<file path="config.mk">
export PLATFORM = asap7
export DESIGN_NAME = pix_frame_stats
export DESIGN_NICKNAME = d
export VERILOG_FILES = /design/src/rtl/pix_frame_stats.sv
export SDC_FILE = /design/constraint.sdc
export NUM_CORES = 1
export LEC_CHECK = 0
export BUFFER_PORTS_ARGS = -buffer_cell BUFx2_ASAP7_75t_R
export CAP_MARGIN = 0
export CORE_AREA = 1.5 1.5 20.3 20.5
export CORNER = BC
export CTS_BUF_LIST = BUFx16f_ASAP7_75t_R
export DETAILED_ROUTE_END_ITERATION = 16
export DIE_AREA = 0 0 21.8 22
export PLACE_DENSITY = 0.72
export SLEW_MARGIN = 20
export SYNTH_ARGS = -nofsm -noshare
export SYNTH_HDL_FRONTEND = slang
export SYNTH_SLANG_ARGS = --single-unit
</file>
<file path="constraint.sdc">
# times in ps, capacitances in fF
create_clock -name clk -period 750 [get_ports clk]
set_input_delay 0 -clock clk [delete_from_list [all_inputs] [get_ports clk]]
set_output_delay 0 -clock clk [all_outputs]
set_load 10 [all_outputs]
</file>
<file path="src/rtl/pix_frame_stats.sv">
// Per-frame colored-pixel delta and 0-100 coverage with a valid/ready report interface.
// Optional PIXSTAT_MINMAX_EN builds min/max coverage tracking; otherwise min_cov/max_cov read 0.
module pix_frame_stats #(
   parameter int unsigned FRAME_PIX = 307200
) (
   input  logic        clk,
   input  logic        rst,
   input  logic [31:0] pix_qtd,
   input  logic        vsync,
   input  logic        stat_ready,
   output logic        stat_valid,
   output logic [31:0] frame_pix,
   output logic [6:0]  coverage,
   output logic [15:0] frame_cnt,
   output logic        overrun,
   output logic [6:0]  min_cov,
   output logic [6:0]  max_cov
);

   localparam int unsigned PIX_W     = 32;
   localparam int unsigned DIVD_W    = 39;
   localparam int unsigned COV_W     = 7;
   localparam int unsigned CNT_W     = 16;
   localparam int unsigned ITER_W    = 6;
   localparam int unsigned DIV_ITERS = 39;

   localparam logic [PIX_W-1:0] DIVISOR  = PIX_W'(FRAME_PIX);
   localparam logic [COV_W-1:0] COV_FULL = COV_W'(100);

   typedef enum logic [1:0] {
      ST_IDLE,
      ST_DIV,
      ST_HOLD
   } state_e;

   state_e              state_q, state_d;
   logic                vsync_q;
   logic                primed_q, primed_d;
   logic [PIX_W-1:0]    base_q, base_d;
   logic [DIVD_W-1:0]   quot_q, quot_d;
   logic [PIX_W-1:0]    rem_q, rem_d;
   logic [ITER_W-1:0]   iter_q, iter_d;
   logic                valid_q, valid_d;
   logic [PIX_W-1:0]    frame_pix_q, frame_pix_d;
   logic [COV_W-1:0]    cov_q, cov_d;
   logic [CNT_W-1:0]    frame_cnt_q, frame_cnt_d;
   logic                overrun_q, overrun_d;

   logic                edge_c;
   logic                accept_c;
   logic [PIX_W-1:0]    delta_c;
   logic [PIX_W:0]      rem_shift_c;
   logic                sub_ok_c;
   logic [PIX_W-1:0]    rem_next_c;
   logic [DIVD_W-1:0]   quot_next_c;

   assign edge_c   = vsync & ~vsync_q;
   assign accept_c = (state_q == ST_HOLD) & valid_q & stat_ready;
   assign delta_c  = pix_qtd - base_q;

   // One restoring-division step: shift in the next dividend bit, subtract if it fits.
   assign rem_shift_c = {rem_q, quot_q[DIVD_W-1]};
   assign sub_ok_c    = rem_shift_c >= {1'b0, DIVISOR};
   assign rem_next_c  = sub_ok_c ? PIX_W'(rem_shift_c - {1'b0, DIVISOR}) : rem_shift_c[PIX_W-1:0];
   assign quot_next_c = {quot_q[DIVD_W-2:0], sub_ok_c};

   always_ff @(posedge clk) begin
      if (rst) begin
         state_q     <= ST_IDLE;
         vsync_q     <= 1'b0;
         primed_q    <= 1'b0;
         base_q      <= '0;
         quot_q      <= '0;
         rem_q       <= '0;
         iter_q      <= '0;
         valid_q     <= 1'b0;
         frame_pix_q <= '0;
         cov_q       <= '0;
         frame_cnt_q <= '0;
         overrun_q   <= 1'b0;
      end else begin
         state_q     <= state_d;
         vsync_q     <= vsync;
         primed_q    <= primed_d;
         base_q      <= base_d;
         quot_q      <= quot_d;
         rem_q       <= rem_d;
         iter_q      <= iter_d;
         valid_q     <= valid_d;
         frame_pix_q <= frame_pix_d;
         cov_q       <= cov_d;
         frame_cnt_q <= frame_cnt_d;
         overrun_q   <= overrun_d;
      end
   end

   always_comb begin
      state_d     = state_q;
      primed_d    = primed_q;
      base_d      = base_q;
      quot_d      = quot_q;
      rem_d       = rem_q;
      iter_d      = iter_q;
      frame_pix_d = frame_pix_q;
      cov_d       = cov_q;
      frame_cnt_d = frame_cnt_q;
      overrun_d   = overrun_q;

      // Every boundary re-bases; boundaries outside IDLE drop their frame.
      if (edge_c) begin
         base_d = pix_qtd;
         if (state_q != ST_IDLE) overrun_d = 1'b1;
      end

      case (state_q)
         ST_IDLE: begin
            if (edge_c) begin
               if (!primed_q) begin
                  primed_d = 1'b1;
               end else begin
                  frame_pix_d = delta_c;
                  if (delta_c >= DIVISOR) begin
                     cov_d   = COV_FULL;
                     state_d = ST_HOLD;
                  end else begin
                     quot_d  = DIVD_W'(delta_c) * DIVD_W'(COV_FULL);
                     rem_d   = '0;
                     iter_d  = '0;
                     state_d = ST_DIV;
                  end
               end
            end
         end
         ST_DIV: begin
            quot_d = quot_next_c;
            rem_d  = rem_next_c;
            iter_d = iter_q + ITER_W'(1);
            if (iter_q == ITER_W'(DIV_ITERS - 1)) begin
               cov_d   = quot_next_c[COV_W-1:0];
               state_d = ST_HOLD;
            end
         end
         ST_HOLD: begin
            if (accept_c) begin
               frame_cnt_d = frame_cnt_q + CNT_W'(1);
               state_d     = ST_IDLE;
            end
         end
         default: state_d = ST_IDLE;
      endcase
   end

   assign valid_d = (state_d == ST_HOLD);

   assign stat_valid = valid_q;
   assign frame_pix  = frame_pix_q;
   assign coverage   = cov_q;
   assign frame_cnt  = frame_cnt_q;
   assign overrun    = overrun_q;

`ifdef PIXSTAT_MINMAX_EN
   logic [COV_W-1:0] min_q, min_d;
   logic [COV_W-1:0] max_q, max_d;

   always_ff @(posedge clk) begin
      if (rst) begin
         min_q <= COV_FULL;
         max_q <= '0;
      end else begin
         min_q <= min_d;
         max_q <= max_d;
      end
   end

   // Extremes follow accepted reports only.
   always_comb begin
      min_d = min_q;
      max_d = max_q;
      if (accept_c) begin
         if (cov_q < min_q) min_d = cov_q;
         if (cov_q > max_q) max_d = cov_q;
      end
   end

   assign min_cov = min_q;
   assign max_cov = max_q;
`else
   assign min_cov = '0;
   assign max_cov = '0;
`endif

endmodule

</file>
==> results.txt, run 1 <==
The flow ran to the end, and the final reports show no timing, DRC or antenna violations. Once the clock tree was built, the resizer swapped 0 gates to a different size. The highest routing layer actually used is M5. The total wire length after detailed routing came out at ~3400 µm. The filler cells instantiated in the layout total 1847. The routed wire length on M4 is 179 µm.

Setup repair after global routing left no endpoint under its margin. The DRC violation count after routing came out at 0. The DRC violation total after the first TritonRoute iteration came out at between 200 and 300. The total design power came out at roughly 1.5 mW. The dominant register cell in the synthesized netlist is DFFHQNx1_ASAP7_75t_R. The maximum number of pins on one net before global-route repair is between 90 and 100. The total of max-cap violations is 0. The area of the core is around 350 µm².

The synthesized netlist cell count is 1409. The share of final-layout standard cells stronger than drive strength 1 came out at 48.0%. STA classifies the critical path endpoint as a flip-flop. The number of ports placed on the die boundary came out at ~110.

Measured along the x axis, the die boundary spans about 22 µm. The wire-length estimate of the detail-placed layout is around 2500 µm. The number of CTS-inserted buffers came out at 17. The period utilization is roughly four fifths.

The largest stage delay on the critical path is roughly 90 ps. The maximum buffer depth of the clock tree is 2. The aggregate global-route resource usage is under 10%.

The worst ir drop on vdd is roughly 3.8 mV. In this run the clock root is driven by a BUFx16f_ASAP7_75t_R. The routed length per placed instance is around 2 µm. For this design the static power due to leakage is roughly 140 nW. The worst setup path is launched from a flip-flop.

The final critical-path setup slack came out at 156 ps. In this run, placement finished with an instance count of 1572. The via count of the first global-routing pass is around 12000. For this run, the number of Yosys warnings is 1. In this run the power density over the cells is 7680 mW/mm². In this run the tightest slew margin relative to its limit is 23.4%.

The setup violation total in the final timing report is 0. The number of levels in the clock H-tree came out at 4. For this design, the slowest cell found on the critical path is OA21x2_ASAP7_75t_R. The data required time of the critical path is between 700 and 800 ps. Clock-pin slew was measured on the worst setup and hold paths at 12 ps. For this run, the top clock speed supported by timing is around 1700 MHz. The max-slew violation total from the final report is 0. The cell family contributing the most delay on the critical path is simple AND/OR/NAND/NOR gates. Adding up every negative setup slack in the final design gives 0 ps. The signal arrival time at the worst endpoint came out at about 640 ps. The post-synthesis instance area came out at between 150 and 200 µm². The largest fanout of any net on the critical path is 51. In this run the vertical extent of the chip is approximately 22 µm. The area added between synthesis and finish is 11.3%.

The share of the Yosys chip area taken by registers is between 20% and 30%. The worst path buffer plus inverter count is 2. The count of input and output buffers is 92.

The slew at the pin closest to its max-slew limit is 245 ps. At the end of the flow, the number of nets in the layout was 1591. Global routing finished with a remaining overflow of 0. Final hold analysis gives a worst-case slack of ~3.6 ps. Counting distinct cell types in the post-synthesis netlist gives 42. The first global-routing pass estimated ~5600 µm of wire. The sink count of the clock tree came out at 169. Before antenna repair, the detailed router went through 4 iterations. The number of hold-repair buffers added at the cts stage came out at 100. The number of register bits inferred by synthesis is ~170. Across all layers, the routed design uses approximately 13000 vias. The final number of hold-violating endpoints is 0. In the final routing, the length of wire on M2 measures between 1000 and 1500 µm. The clock latency on the worst-skew pair came out at approximately 50 ps. The class of the most critical hold timing path is input port to flip-flop. The weighted congestion reported at the end of routability-driven placement came out at roughly 0.54. After synthesis, the mean cell area works out to ~0.13 µm².

TritonCTS built the clock tree. 0 antenna diodes ended up in the layout. The post-CTS setup-driven buffer insertion count is 0. The critical path is of the flip-flop to flip-flop type.

In the detailed route, the total length drawn on M3 is 1740 µm. The floorplan die area came out at about 480 µm². The remaining number of nets flagged by the antenna check after routing is 0. The number of rows created at floorplan came out at between 60 and 70. The share of flip-flops with an asynchronous set or reset came out at 0%. Once the floorplan was initialized, standard cells occupied between 50 and 60% of the core.

Before CTS, the worst setup slack after placement is 164 ps. Across the routed clock network, the largest skew measured is 7.34 ps. The number of vias per cell after detailed routing came out at 7.59. Walking the worst path, the cells encountered are INVx1 > FAx1 > MAJx2 > OA21x2 > AND2x2 > OR3x1 > AO21x1 > NAND2x1 > OR3x1 > AO32x1 > AND5x1 > AND5x2 > AND3x1 > OA21x2 > BUFx6f > OAI22x1 > AND2x2.

The minimum clock period is slightly below 600 ps. The count of non-filler cells in the finished layout is 1702.
worst paths after layout:
check | startpoint | to | slack, ps | cells after the start
worst min register to register | overrun$_SDFFE_PP0P_ | overrun$_SDFFE_PP0P_ | 37 | 1
worst min-delay path | pix_qtd[27] | base_q[27]$_SDFFE_PP0P_ | 4 | 4
worst max-delay path | base_q[1]$_SDFFE_PP0P_ | rem_q[13]$_SDFFE_PP0P_ | 156 | 17
worst max register to register | base_q[1]$_SDFFE_PP0P_ | rem_q[13]$_SDFFE_PP0P_ | 156 | 17
state kept, by name, summed over array words and instances, names as in the netlist:
register / cells
base_q: 32
iter_q: 6
rem_q: 32
frame_pix: 32
frame_cnt: 16
overrun: 1
primed_q: 1
quot_q: 39
coverage: 7
state_q: 2
vsync_q: 1
through the flow:
stage,util [%],area [µm²]
after global routing,57.7,202
after floorplan,-,182
after global placement,53.4,187
final,57.7,202
after CTS,57.7,202
after detailed placement,53.4,187
cell usage after synthesis, drive strengths merged, types with 4 or more instances:
library cell / number / area (µm²)
AOI221: 4 / 0.816
NOR2: 41 / 3.59
OR2: 36 / 3.15
AO31: 6 / 1.40
OR3: 55 / 4.81
XOR2: 58 / 9.30
AND4: 21 / 2.14
AO21: 72 / 6.30
AO32: 9 / 1.05
NOR3: 8 / 1.28
OA222: 12 / 2.10
AND5: 5 / 0.758
AOI211: 8 / 1.40
AO221: 13 / 1.90
OA211: 100 / 11.7
OA31: 7 / 1.53
BUF: 85 / 6.46
INV: 90 / 3.94
OA21: 63 / 6.43
OR4: 4 / 0.408
AOI21: 26 / 3.03
OA22: 5 / 0.729
NAND3: 6 / 0.962
MAJ: 31 / 4.07
OAI21: 29 / 3.38
AO22: 12 / 1.57
AOI22: 7 / 1.02
XNOR2: 74 / 11.9
AND3: 58 / 5.07
OAI22: 56 / 8.16
AND2: 125 / 10.9
DFFHQN: 169 / 49.3
NAND2: 107 / 9.36
placed cells by master (no fill, tap or decap), drive strengths merged, types with 56 or more instances in the layout:
cell	count
BUF	217
DFFHQN	169
AND2	125
NAND2	107
OA211	100
INV	98
XNOR2	74
AO21	72
OA21	63
XOR2	58
AND3	58
OAI22	56
power by group:
| part | internal, mW | leakage, nW | total [mW] | switching [mW] |
|---|---|---|---|---|
| registers | 0.353 | 27.7 | 0.365 | 0.0112 |
| clock network | 0.252 | 7.23 | 0.412 | 0.160 |
| logic | 0.398 | 101 | 0.773 | 0.374 |
| total | 1.00 | 136 | 1.55 | 0.545 |
logic make-up after synthesis:
logic type,Yosys count,share of synthesized area [%]
compound gates,432,29.3
xor+xnor,132,11.7
fa+ha+maj,33,2.47
buf+inv,175,5.74
flops,169,27.2
other cells,1,0.0242
simple gates,467,23.5
metal layers:
layer  vias to the layer above  track usage [%]
M1                        5282                -
M2                        7118             19.5
M3                         442             17.8
M4                          83             1.97
M5                           0             1.61
M6                           0                0
M7                           -                0
layout make-up:
class,instances,area [µm²],area share [%]
well taps,138,4.02,2.00
clock inverters,10,1.34,0.665
tie cells,14,0.612,0.304
multi-input cells,1064,121,60.3
inverters,90,3.95,1.96
repair buffers,197,14.5,7.19
flip-flops and latches,169,49.3,24.4
clock buffers,20,6.42,3.18
worst register-to-register path: cells and delay by family, from the launching register on:
kind                     cells  stage delay [ps]
adder cells (fa/ha/maj)      2               57
AND/OR/NAND/NOR              8              219
AO/OA/AOI/OAI                5              184
flip-flops                   1               48
buffers and inverters        2               80
Note: power is estimated with default switching activity, not from simulation.
==> inputs of run 2 (changes only) <==
==> constraint.sdc (replaced) <==
# times in ps, capacitances in fF
create_clock -name clk -period 570 [get_ports clk]
set_input_delay 0 -clock clk [delete_from_list [all_inputs] [get_ports clk]]
set_output_delay 0 -clock clk [all_outputs]
set_load 10 [all_outputs]
==> results.txt, run 2 (synthesis gave the netlist of run 1 again) <==
The start-to-end type of the worst setup path is flip-flop to flip-flop. The number of CTS-inserted buffers is 17 (unchanged). The upper clock frequency limit is 1920 MHz (+14%).

The share of final-layout standard cells stronger than drive strength 1 is 48.2% (+0.17 points). The sum of overflow across all layers after global routing came to 0 (unchanged). The DRC violation count after routing came out at 0 (unchanged). The floorplan die area came out at 480 µm² (unchanged). The data required time of the critical path came out at 613 ps (-179 ps). The leakage power of the design is 136 nW (about the same). The clock latency on the worst-skew pair is 50 ps (about the same). The worst flop-to-flop path startpoint is base_q[1]$_SDFFE_PP0P_.

The slew at the pin closest to its max-slew limit was 262 ps (+16.8 ps). The post-CTS setup-driven buffer insertion count is 0 (unchanged). The remaining number of nets flagged by the antenna check after routing came to 0 (unchanged). The die width is 21.8 µm (unchanged). The power density of the placed cells is 9990 mW/mm² (+30%). The worst ir drop on vdd came out at 4.83 mV (+28%). The library cells used most frequently in the layout, excluding fill and tap cells, are BUFx2_ASAP7_75t_R, DFFHQNx1_ASAP7_75t_R, AND2x2_ASAP7_75t_R. The run finished with clean final reports. The first-pass detailed-route iteration total is 4 (unchanged).

The count of non-filler cells in the finished layout came out at 1709 (+0.41%). The number of rows created at floorplan is 69 (unchanged). The period utilization came out at 91.4% (+12 points).

The relative max-transition margin came out at 18.2% (-5.2 points). The final number of hold-violating endpoints came out at 0 (unchanged). The via count came to 13000 (+0.86%). The minimum clock period was 521 ps (-72.6 ps).

The aggregate global-route resource usage is 8.51% (+0.031 points). The instance count after placement with tap cells included is 1578 (+0.38%). The worst setup path is captured at a flip-flop.

The area of the core was 349 µm² (unchanged). The via count of the first global-routing pass is 11900 (-0.71%). The number of flip-flops under the largest register name came out at 39 (unchanged).

The number of vias per cell after detailed routing is 7.63 (+0.45%). The number of antenna repair diodes came out at 0 (unchanged). The number of levels in the clock H-tree is 4 (unchanged). The count of input and output buffers came out at 92 (unchanged).

The signal arrival time at the worst endpoint came out at 565 ps (-72 ps). The library cell used most frequently in the layout, excluding fill and tap cells, is BUFx2_ASAP7_75t_R. The setup violation total in the final timing report is 0 (unchanged).

The weighted congestion reported at the end of routability-driven placement came out at 0.552 (+2.0%). The DRC violation total after the first TritonRoute iteration was 195 (-35%). STA classifies the critical path startpoint as a flip-flop. Ranked by flip-flop count, first place goes to quot_q. The total of max-cap violations is 0 (unchanged). The net total in the final layout is 1597 (+0.38%). The maximum clock skew at final layout came to 5.77 ps (-1.57 ps). The overall die height is 22 µm (unchanged). The maximum buffer depth of the clock tree is 2 (unchanged). The number of ports placed on the die boundary is 107 (unchanged). The routed length per placed instance came out at 2.00 µm (+0.50%).

The total wire length after detailed routing came to 3420 µm (+0.91%). In this run the most critical hold path is launched from pix_qtd[11]. The setup total negative slack is 0 ps (unchanged).

The largest fanout of any net on the critical path came out at 8 (-84%). The clock tree from TritonCTS is done. The post-CTS clock slew at the launch and capture registers of the worst setup and hold paths is 12 ps (about the same). The area added between synthesis and finish is 11.3% (about the same). In this run the worst hold path is classified as input port to flip-flop. The sink count of the clock tree is 169 (unchanged). The maximum number of pins on one net before global-route repair is 77 (-17%). The root buffer cell chosen for the clock tree is BUFx16f_ASAP7_75t_R. The starting density of the core is 51.9% (unchanged). Setup repair after global routing left no endpoint under its margin.

In this run the worst setup path begins at base_q[1]$_SDFFE_PP0P_. The post-detailed-placement half-perimeter wirelength came out at 2530 µm (+1.8%). The max-slew violation total from the final report was 0 (unchanged). The wire length of the first global-routing pass was 5570 µm (about the same).
## run 2: cell types whose count changed in the layout (fill, tap and decap cells not counted), sizes merged
cell / previous run / this run
BUF: 217 / 221
INV: 98 / 102
CKINVDC: 2 / 1
## run 2: path summary, 6_finish.rpt
kind | endpoint | slack [ps] | cells after the start
hold reg to reg | overrun$_SDFFE_PP0P_ | 37 | 1
setup / recovery | quot_q[22]$_SDFFE_PP0P_ | 49 | 16
setup reg to reg | quot_q[22]$_SDFFE_PP0P_ | 49 | 16
hold / removal | base_q[11]$_SDFFE_PP0P_ | 4 | 4
## run 2: power by group
group	total, mW	internal, mW	switching, mW
Sequential	0.480	0.465	0.0148
Clock	0.515	0.302	0.213
Combinational	1.02	0.524	0.494
Total	2.01	1.29	0.722
## run 2: metrics by stage
stage          hold slack (ps)  utilization [%]  total power [mW]  worst slack, ps  instance area (µm²)
3_3_place_gp              18.1             53.6              1.49             54.6                  187
5_1_grt                   3.65             57.7              2.07             25.4                  202
6_report                  4.40             57.7              2.01             48.9                  202
4_1_cts                  0.191             57.7              2.02             43.8                  202
2_1_floorplan             2.96                -              1.42              105                  182
3_5_place_dp              18.3             53.6              1.50             43.5                  187
## run 2: what timing repair did
action | CTS | global route
endpoints found under the hold margin | 36 | 0
hold buffers | 100 | 0
resized for setup | 0 | 0
## run 2: layer usage
metal,global-route usage (%),vias to the layer above,wire (µm)
M1,-,5295,-
M2,19.2,7262,1390
M3,18.1,398,1780
M4,2.01,81,184
M5,1.72,0,74
M6,0,0,0
M7,0,-,0
## run 2: layout make-up
type	count	area, µm²
clock buffers	18	5.77
clock inverters	13	1.36
fillers	1843	148
inverters	90	3.95
multi-input cells	1064	121
flip-flops and latches	169	49.3
well taps	138	4.02
tie cells	14	0.612
repair buffers	203	15.1
## run 2: worst max-delay path, cell delays in order (launching register included)
cell and delay [ps]:
DFFHQNx1_ASAP7_75t_R 47, INVx1_ASAP7_75t_R 17, FAx1_ASAP7_75t_R 109, INVx1_ASAP7_75t_R 45, XNOR2x2_ASAP7_75t_R 28, AND2x2_ASAP7_75t_R 16, FAx1_ASAP7_75t_R 21, OA211x2_ASAP7_75t_R 34
AO221x1_ASAP7_75t_R 22, AO221x1_ASAP7_75t_R 26, AOI22x1_ASAP7_75t_R 15, OAI22x1_ASAP7_75t_R 14, OR4x1_ASAP7_75t_R 33, AO211x2_ASAP7_75t_R 22, AND2x2_ASAP7_75t_R 20, OA211x2_ASAP7_75t_R 22
AO221x1_ASAP7_75t_R 22
==> inputs of run 3 (changes only) <==
--- a/config.mk
+++ b/config.mk
@@ -5,13 +5,14 @@
 export SDC_FILE = /design/constraint.sdc
 export NUM_CORES = 1
 export LEC_CHECK = 0
+export ABC_AREA = 1
 export BUFFER_PORTS_ARGS = -buffer_cell BUFx2_ASAP7_75t_R
 export CAP_MARGIN = 0
-export CORE_AREA = 1.5 1.5 20.3 20.5
+export CORE_AREA = 1.5 1.5 21 21.2
 export CORNER = BC
 export CTS_BUF_LIST = BUFx16f_ASAP7_75t_R
 export DETAILED_ROUTE_END_ITERATION = 16
-export DIE_AREA = 0 0 21.8 22
+export DIE_AREA = 0 0 22.5 22.7
 export PLACE_DENSITY = 0.72
 export SLEW_MARGIN = 20
 export SYNTH_ARGS = -nofsm -noshare
==> results.txt, run 3 <==
The number of warnings issued by yosys is 1 (unchanged). The floorplan die area is 511 µm² (+6.5%). The sum of overflow across all layers after global routing was 0 (unchanged). After synthesis, the largest family of logic cells by area is compound AO/OA/AOI/OAI gates. The run finished with clean final reports.

The relative max-transition margin is 27.3% (+9.1 points). The most used routing layer in global routing is M3. The M4 demand-to-capacity share in global routing came out at 2.28% (+0.27 points). The portion of total power attributed to sequential cells came out at 20.2% (-3.6 points).

The starting density of the core is 51.8% (-0.12 points). The number of rows created at floorplan is 72 (+4.3%). The max-slew violation total from the final report is 0 (unchanged).

The share of final-layout standard cells stronger than drive strength 1 is 35.2% (-13 points). The pre-CTS setup slack came out at 105 ps (+62.0 ps). The number of antenna repair diodes is 0 (unchanged). The number of CTS-inserted buffers is 17 (unchanged). The area added between synthesis and finish is 12.0%.

The total wire length after detailed routing came out at 3720 µm (+8.6%). The clock latency on the worst-skew pair is 59 ps (+10 ps). The relative contribution of the clock network to total power was 22.8% (-2.8 points).

Among all flip-flop cells after synthesis, the most frequent one is DFFHQNx1_ASAP7_75t_R. The synthesized-area fraction occupied by ao, oa, aoi and oai cells was 29.0% (-0.36 points). The cell-internal power is 1.33 mW (+3.1%). The remaining number of nets flagged by the antenna check after routing came out at 0 (unchanged). The final number of hold-violating endpoints is 0 (unchanged). The number of vias per cell after detailed routing is 6.91 (-9.4%). The minimum clock period is 493 ps (-28.0 ps). The top cell types in the final layout, fill and taps aside, are BUFx2_ASAP7_75t_R, INVx1_ASAP7_75t_R, NOR2x1_ASAP7_75t_R.

After synthesis, the most frequently instantiated cells are INVx1_ASAP7_75t_R, NOR2x1_ASAP7_75t_R, NAND2x1_ASAP7_75t_R, DFFHQNx1_ASAP7_75t_R, AOI21x1_ASAP7_75t_R. The weighted congestion reported at the end of routability-driven placement came out at 0.578 (+4.7%). The mean area per synthesized cell is 0.117 µm² (-8.8%).

The maximum clock skew at final layout is 16.8 ps (+11.0 ps). The tightest min-delay check is of the input port to flip-flop type. The worst ir drop on vdd is 4.33 mV (-10%). The reg-to-reg setup timing slack is 77 ps (+28 ps). The wire length of the first global-routing pass came to 6150 µm (+11%). The overall die height is 22.7 µm (+3.2%). The number of ports placed on the die boundary came to 107 (unchanged). The switching share of power is 43.8% (+8.0 points). The synthesized netlist cell count is 1669 (+18%).

The count of fill cells added during filler insertion came to 1987 (+7.8%). The post-detailed-placement half-perimeter wirelength came out at 2780 µm (+10%). The maximum number of pins on one net before global-route repair is 66 (-14%). The adder-cell share of the synthesized area is 0.745% (-1.7 points). The final critical-path setup slack came to 76.8 ps (+28.0 ps).

The net switching component of the power came out at 1.04 mW (+44%). The unique cell type count in the Yosys netlist came to 40 (-4.8%). More flip-flops sit in one register than any other, and that register is quot_q.

The total of max-cap violations came out at 0 (unchanged). The leakage power of the design was 147 nW (+8.2%). The period utilization came out at 86.5% (-4.9 points). The relative contribution of combinational cells to total power came out at 57.0% (+6.4 points). The setup total negative slack came to 0 ps (unchanged). The aggregate global-route resource usage came out at 8.98% (+0.47 points).

The post-synthesis instance area came out at 196 µm² (+8.0%). The largest stage delay on the critical path is 51 ps (-58 ps). The data required time of the critical path came out at 609 ps (-5 ps). The signal arrival time at the worst endpoint came out at 532 ps (-33 ps). The DRC violation count after routing came out at 0 (unchanged).

Sorting the synthesized cells by area gives the leading types as DFFHQNx1_ASAP7_75t_R, NOR2x1_ASAP7_75t_R, NAND2x1_ASAP7_75t_R. The largest fanout of any net on the critical path came out at 65 (+57). The number of flip-flops under the largest register name is 39 (unchanged). The upper clock frequency limit is 2030 MHz (+5.7%). The DRC violation total after the first TritonRoute iteration is 252 (+29%).

Setup repair after global routing left no endpoint under its margin. The start-to-end type of the worst setup path is flip-flop to flip-flop. The sequential area share after synthesis came out at 25.2% (-2.0 points). The setup violation total in the final timing report came out at 0 (unchanged). The number of register bits inferred by synthesis was 169 (unchanged). The maximum buffer depth of the clock tree came out at 2 (unchanged). The post-synthesis xor/xnor area fraction is 10.0% (-1.7 points). The first-pass detailed-route iteration total is 4 (unchanged).

The via count of the first global-routing pass came out at 13200 (+11%). The cell count of the worst reg-to-reg path is 22 (+6). The number of cells upsized or downsized after cts is 0 (unchanged).

CTS placed an instance of BUFx16f_ASAP7_75t_R at the clock tree root. The cell taking the most area after synthesis is DFFHQNx1_ASAP7_75t_R. The power density of the placed cells is 10800 mW/mm² (+8.4%).

The area of the core came out at 378 µm² (+8.3%). The slowest stage of the critical path belongs to the cell DFFHQNx1_ASAP7_75t_R. The net total in the final layout is 1893 (+19%). The die width is 22.5 µm (+3.2%). The routed length per placed instance is 1.85 µm (-7.8%).

The startpoint type of the worst setup path is a flip-flop. The area share of the leading cell type in the synthesized netlist came out at 25.2% (-2.0 points). The cell with the most instances after synthesis is INVx1_ASAP7_75t_R. The via count is 13900 (+6.6%). The signal on the critical path passes through INVx1 > FAx1 > INVx1 > NOR2x1 > OAI21x1 > OAI21x1 > AOI21x1 > XOR2x2 > NOR2x2 > INVx1 > NOR2x2 > INVx1 > NAND2x1 > AOI21x1 > NAND2x1 > NOR2x1 > NAND2x2 > INVx2 > AOI21x1 > BUFx6f > AOI22x1 > AOI21x1. The worst hold path stage count came to 6 (+2).

The fraction of M3 tracks used by global routing is 19.8% (+1.7 points). Leaving out fill and tap cells, the most frequent cell in the layout is BUFx2_ASAP7_75t_R. The M2 routing resource usage after global routing came to 19.3% (+0.14 points). The share of flip-flops with an asynchronous set or reset came out at 0% (unchanged). TritonCTS built the clock tree. The number of levels in the clock H-tree came out at 4 (unchanged). The capturing element type of the critical path is a flip-flop.

The count of input and output buffers was 92 (unchanged). The slew at the pin closest to its max-slew limit came out at 233 ps (-29.3 ps). The post-CTS clock slew at the launch and capture registers of the worst setup and hold paths is 12 ps (about the same).

The post-synthesis simple-gate area fraction is 26.4% (+2.9 points). The sink count of the clock tree is 169 (unchanged).
run 3: changes by cell type after synthesis, moves of 65 or more:
| cell | previous run | this run |
|---|---|---|
| AOI21x1_ASAP7_75t_R | 26 | 135 |
| OA211x2_ASAP7_75t_R | 100 | 31 |
| NOR2x1_ASAP7_75t_R | 41 | 186 |
| NAND2x1_ASAP7_75t_R | 107 | 183 |
| OAI21x1_ASAP7_75t_R | 29 | 94 |
| INVx1_ASAP7_75t_R | 90 | 222 |
run 3: final timing paths:
| path | to | from |
|---|---|---|
| max | quot_q[21]$_SDFFE_PP0P_ | base_q[1]$_SDFFE_PP0P_ |
| min | state_q[1]$_SDFF_PP0_ | stat_ready |
| max reg2reg | quot_q[21]$_SDFFE_PP0P_ | base_q[1]$_SDFFE_PP0P_ |
| min reg2reg | quot_q[7]$_SDFFE_PP0P_ | quot_q[7]$_SDFFE_PP0P_ |
run 3: per-stage QoR:
stage	power, mW	area [µm²]	hold slack [ps]	utilization [%]	std cells
2_1_floorplan	1.72	196	2.15	-	1682
3_3_place_gp	1.81	201	14.9	53.2	1849
3_5_place_dp	1.82	201	15.0	53.2	1849
4_1_cts	2.38	219	0.191	58.0	2012
5_1_grt	2.45	219	4.07	58.0	2012
6_report	2.37	219	6.27	58.0	2012
run 3: per-layer routing:
metal  vias to the layer above  routed length (µm)  share of wire, %
M7                           -                   0                 0
M1                        5750                   -                 -
M5                           0                  71               1.9
M2                        7572                1440                39
M4                          93                 240               6.5
M3                         483                1970                53
M6                           0                   0                 0
run 3: logic make-up after synthesis:
logic type,Yosys count
adders and majority gates,10
buffers and inverters,305
DFF,169
other,1
AOI/OAI and AO/OA,506
and+or+nand+nor,556
xor gates and xnor gates,122
run 3: timing repair:
| action | in CTS | in global routing |
|---|---|---|
| hold endpoints to repair | 60 | 0 |
| hold buffers | 131 | 0 |
| setup buffers | 0 | 0 |
run 3: cell type report:
type                       instances  area [µm²]  area share, %
multi-input combinational       1194         129           59.1
sequential                       169        49.3           22.5
timing repair buffer             229        16.9           7.72
inverter                         230        10.2           4.66
clock buffer                      19        6.09           2.78
tap                              144        4.20           1.92
clock inverter                    13        2.30           1.05
tie                               14       0.612          0.280
run 3: critical path, delay by kind of cell, from the launching register on:
| family | cells | cell delay, ps |
|---|---|---|
| xor gates and xnor gates | 1 | 45 |
| AOI/OAI and AO/OA | 7 | 122 |
| buffers and inverters | 6 | 112 |
| DFF | 1 | 51 |
| adders and majority gates | 1 | 19 |
| and+or+nand+nor | 7 | 83 |
run 3: power groups by stage:
stage                     registers, mW  clock network, mW  logic, mW
final                             0.479              0.541       1.35
after global routing              0.479              0.560       1.41
after CTS                         0.479              0.548       1.36
after detailed placement          0.492                  0       1.33
after global placement            0.491                  0       1.32
after floorplan                   0.488                  0       1.23
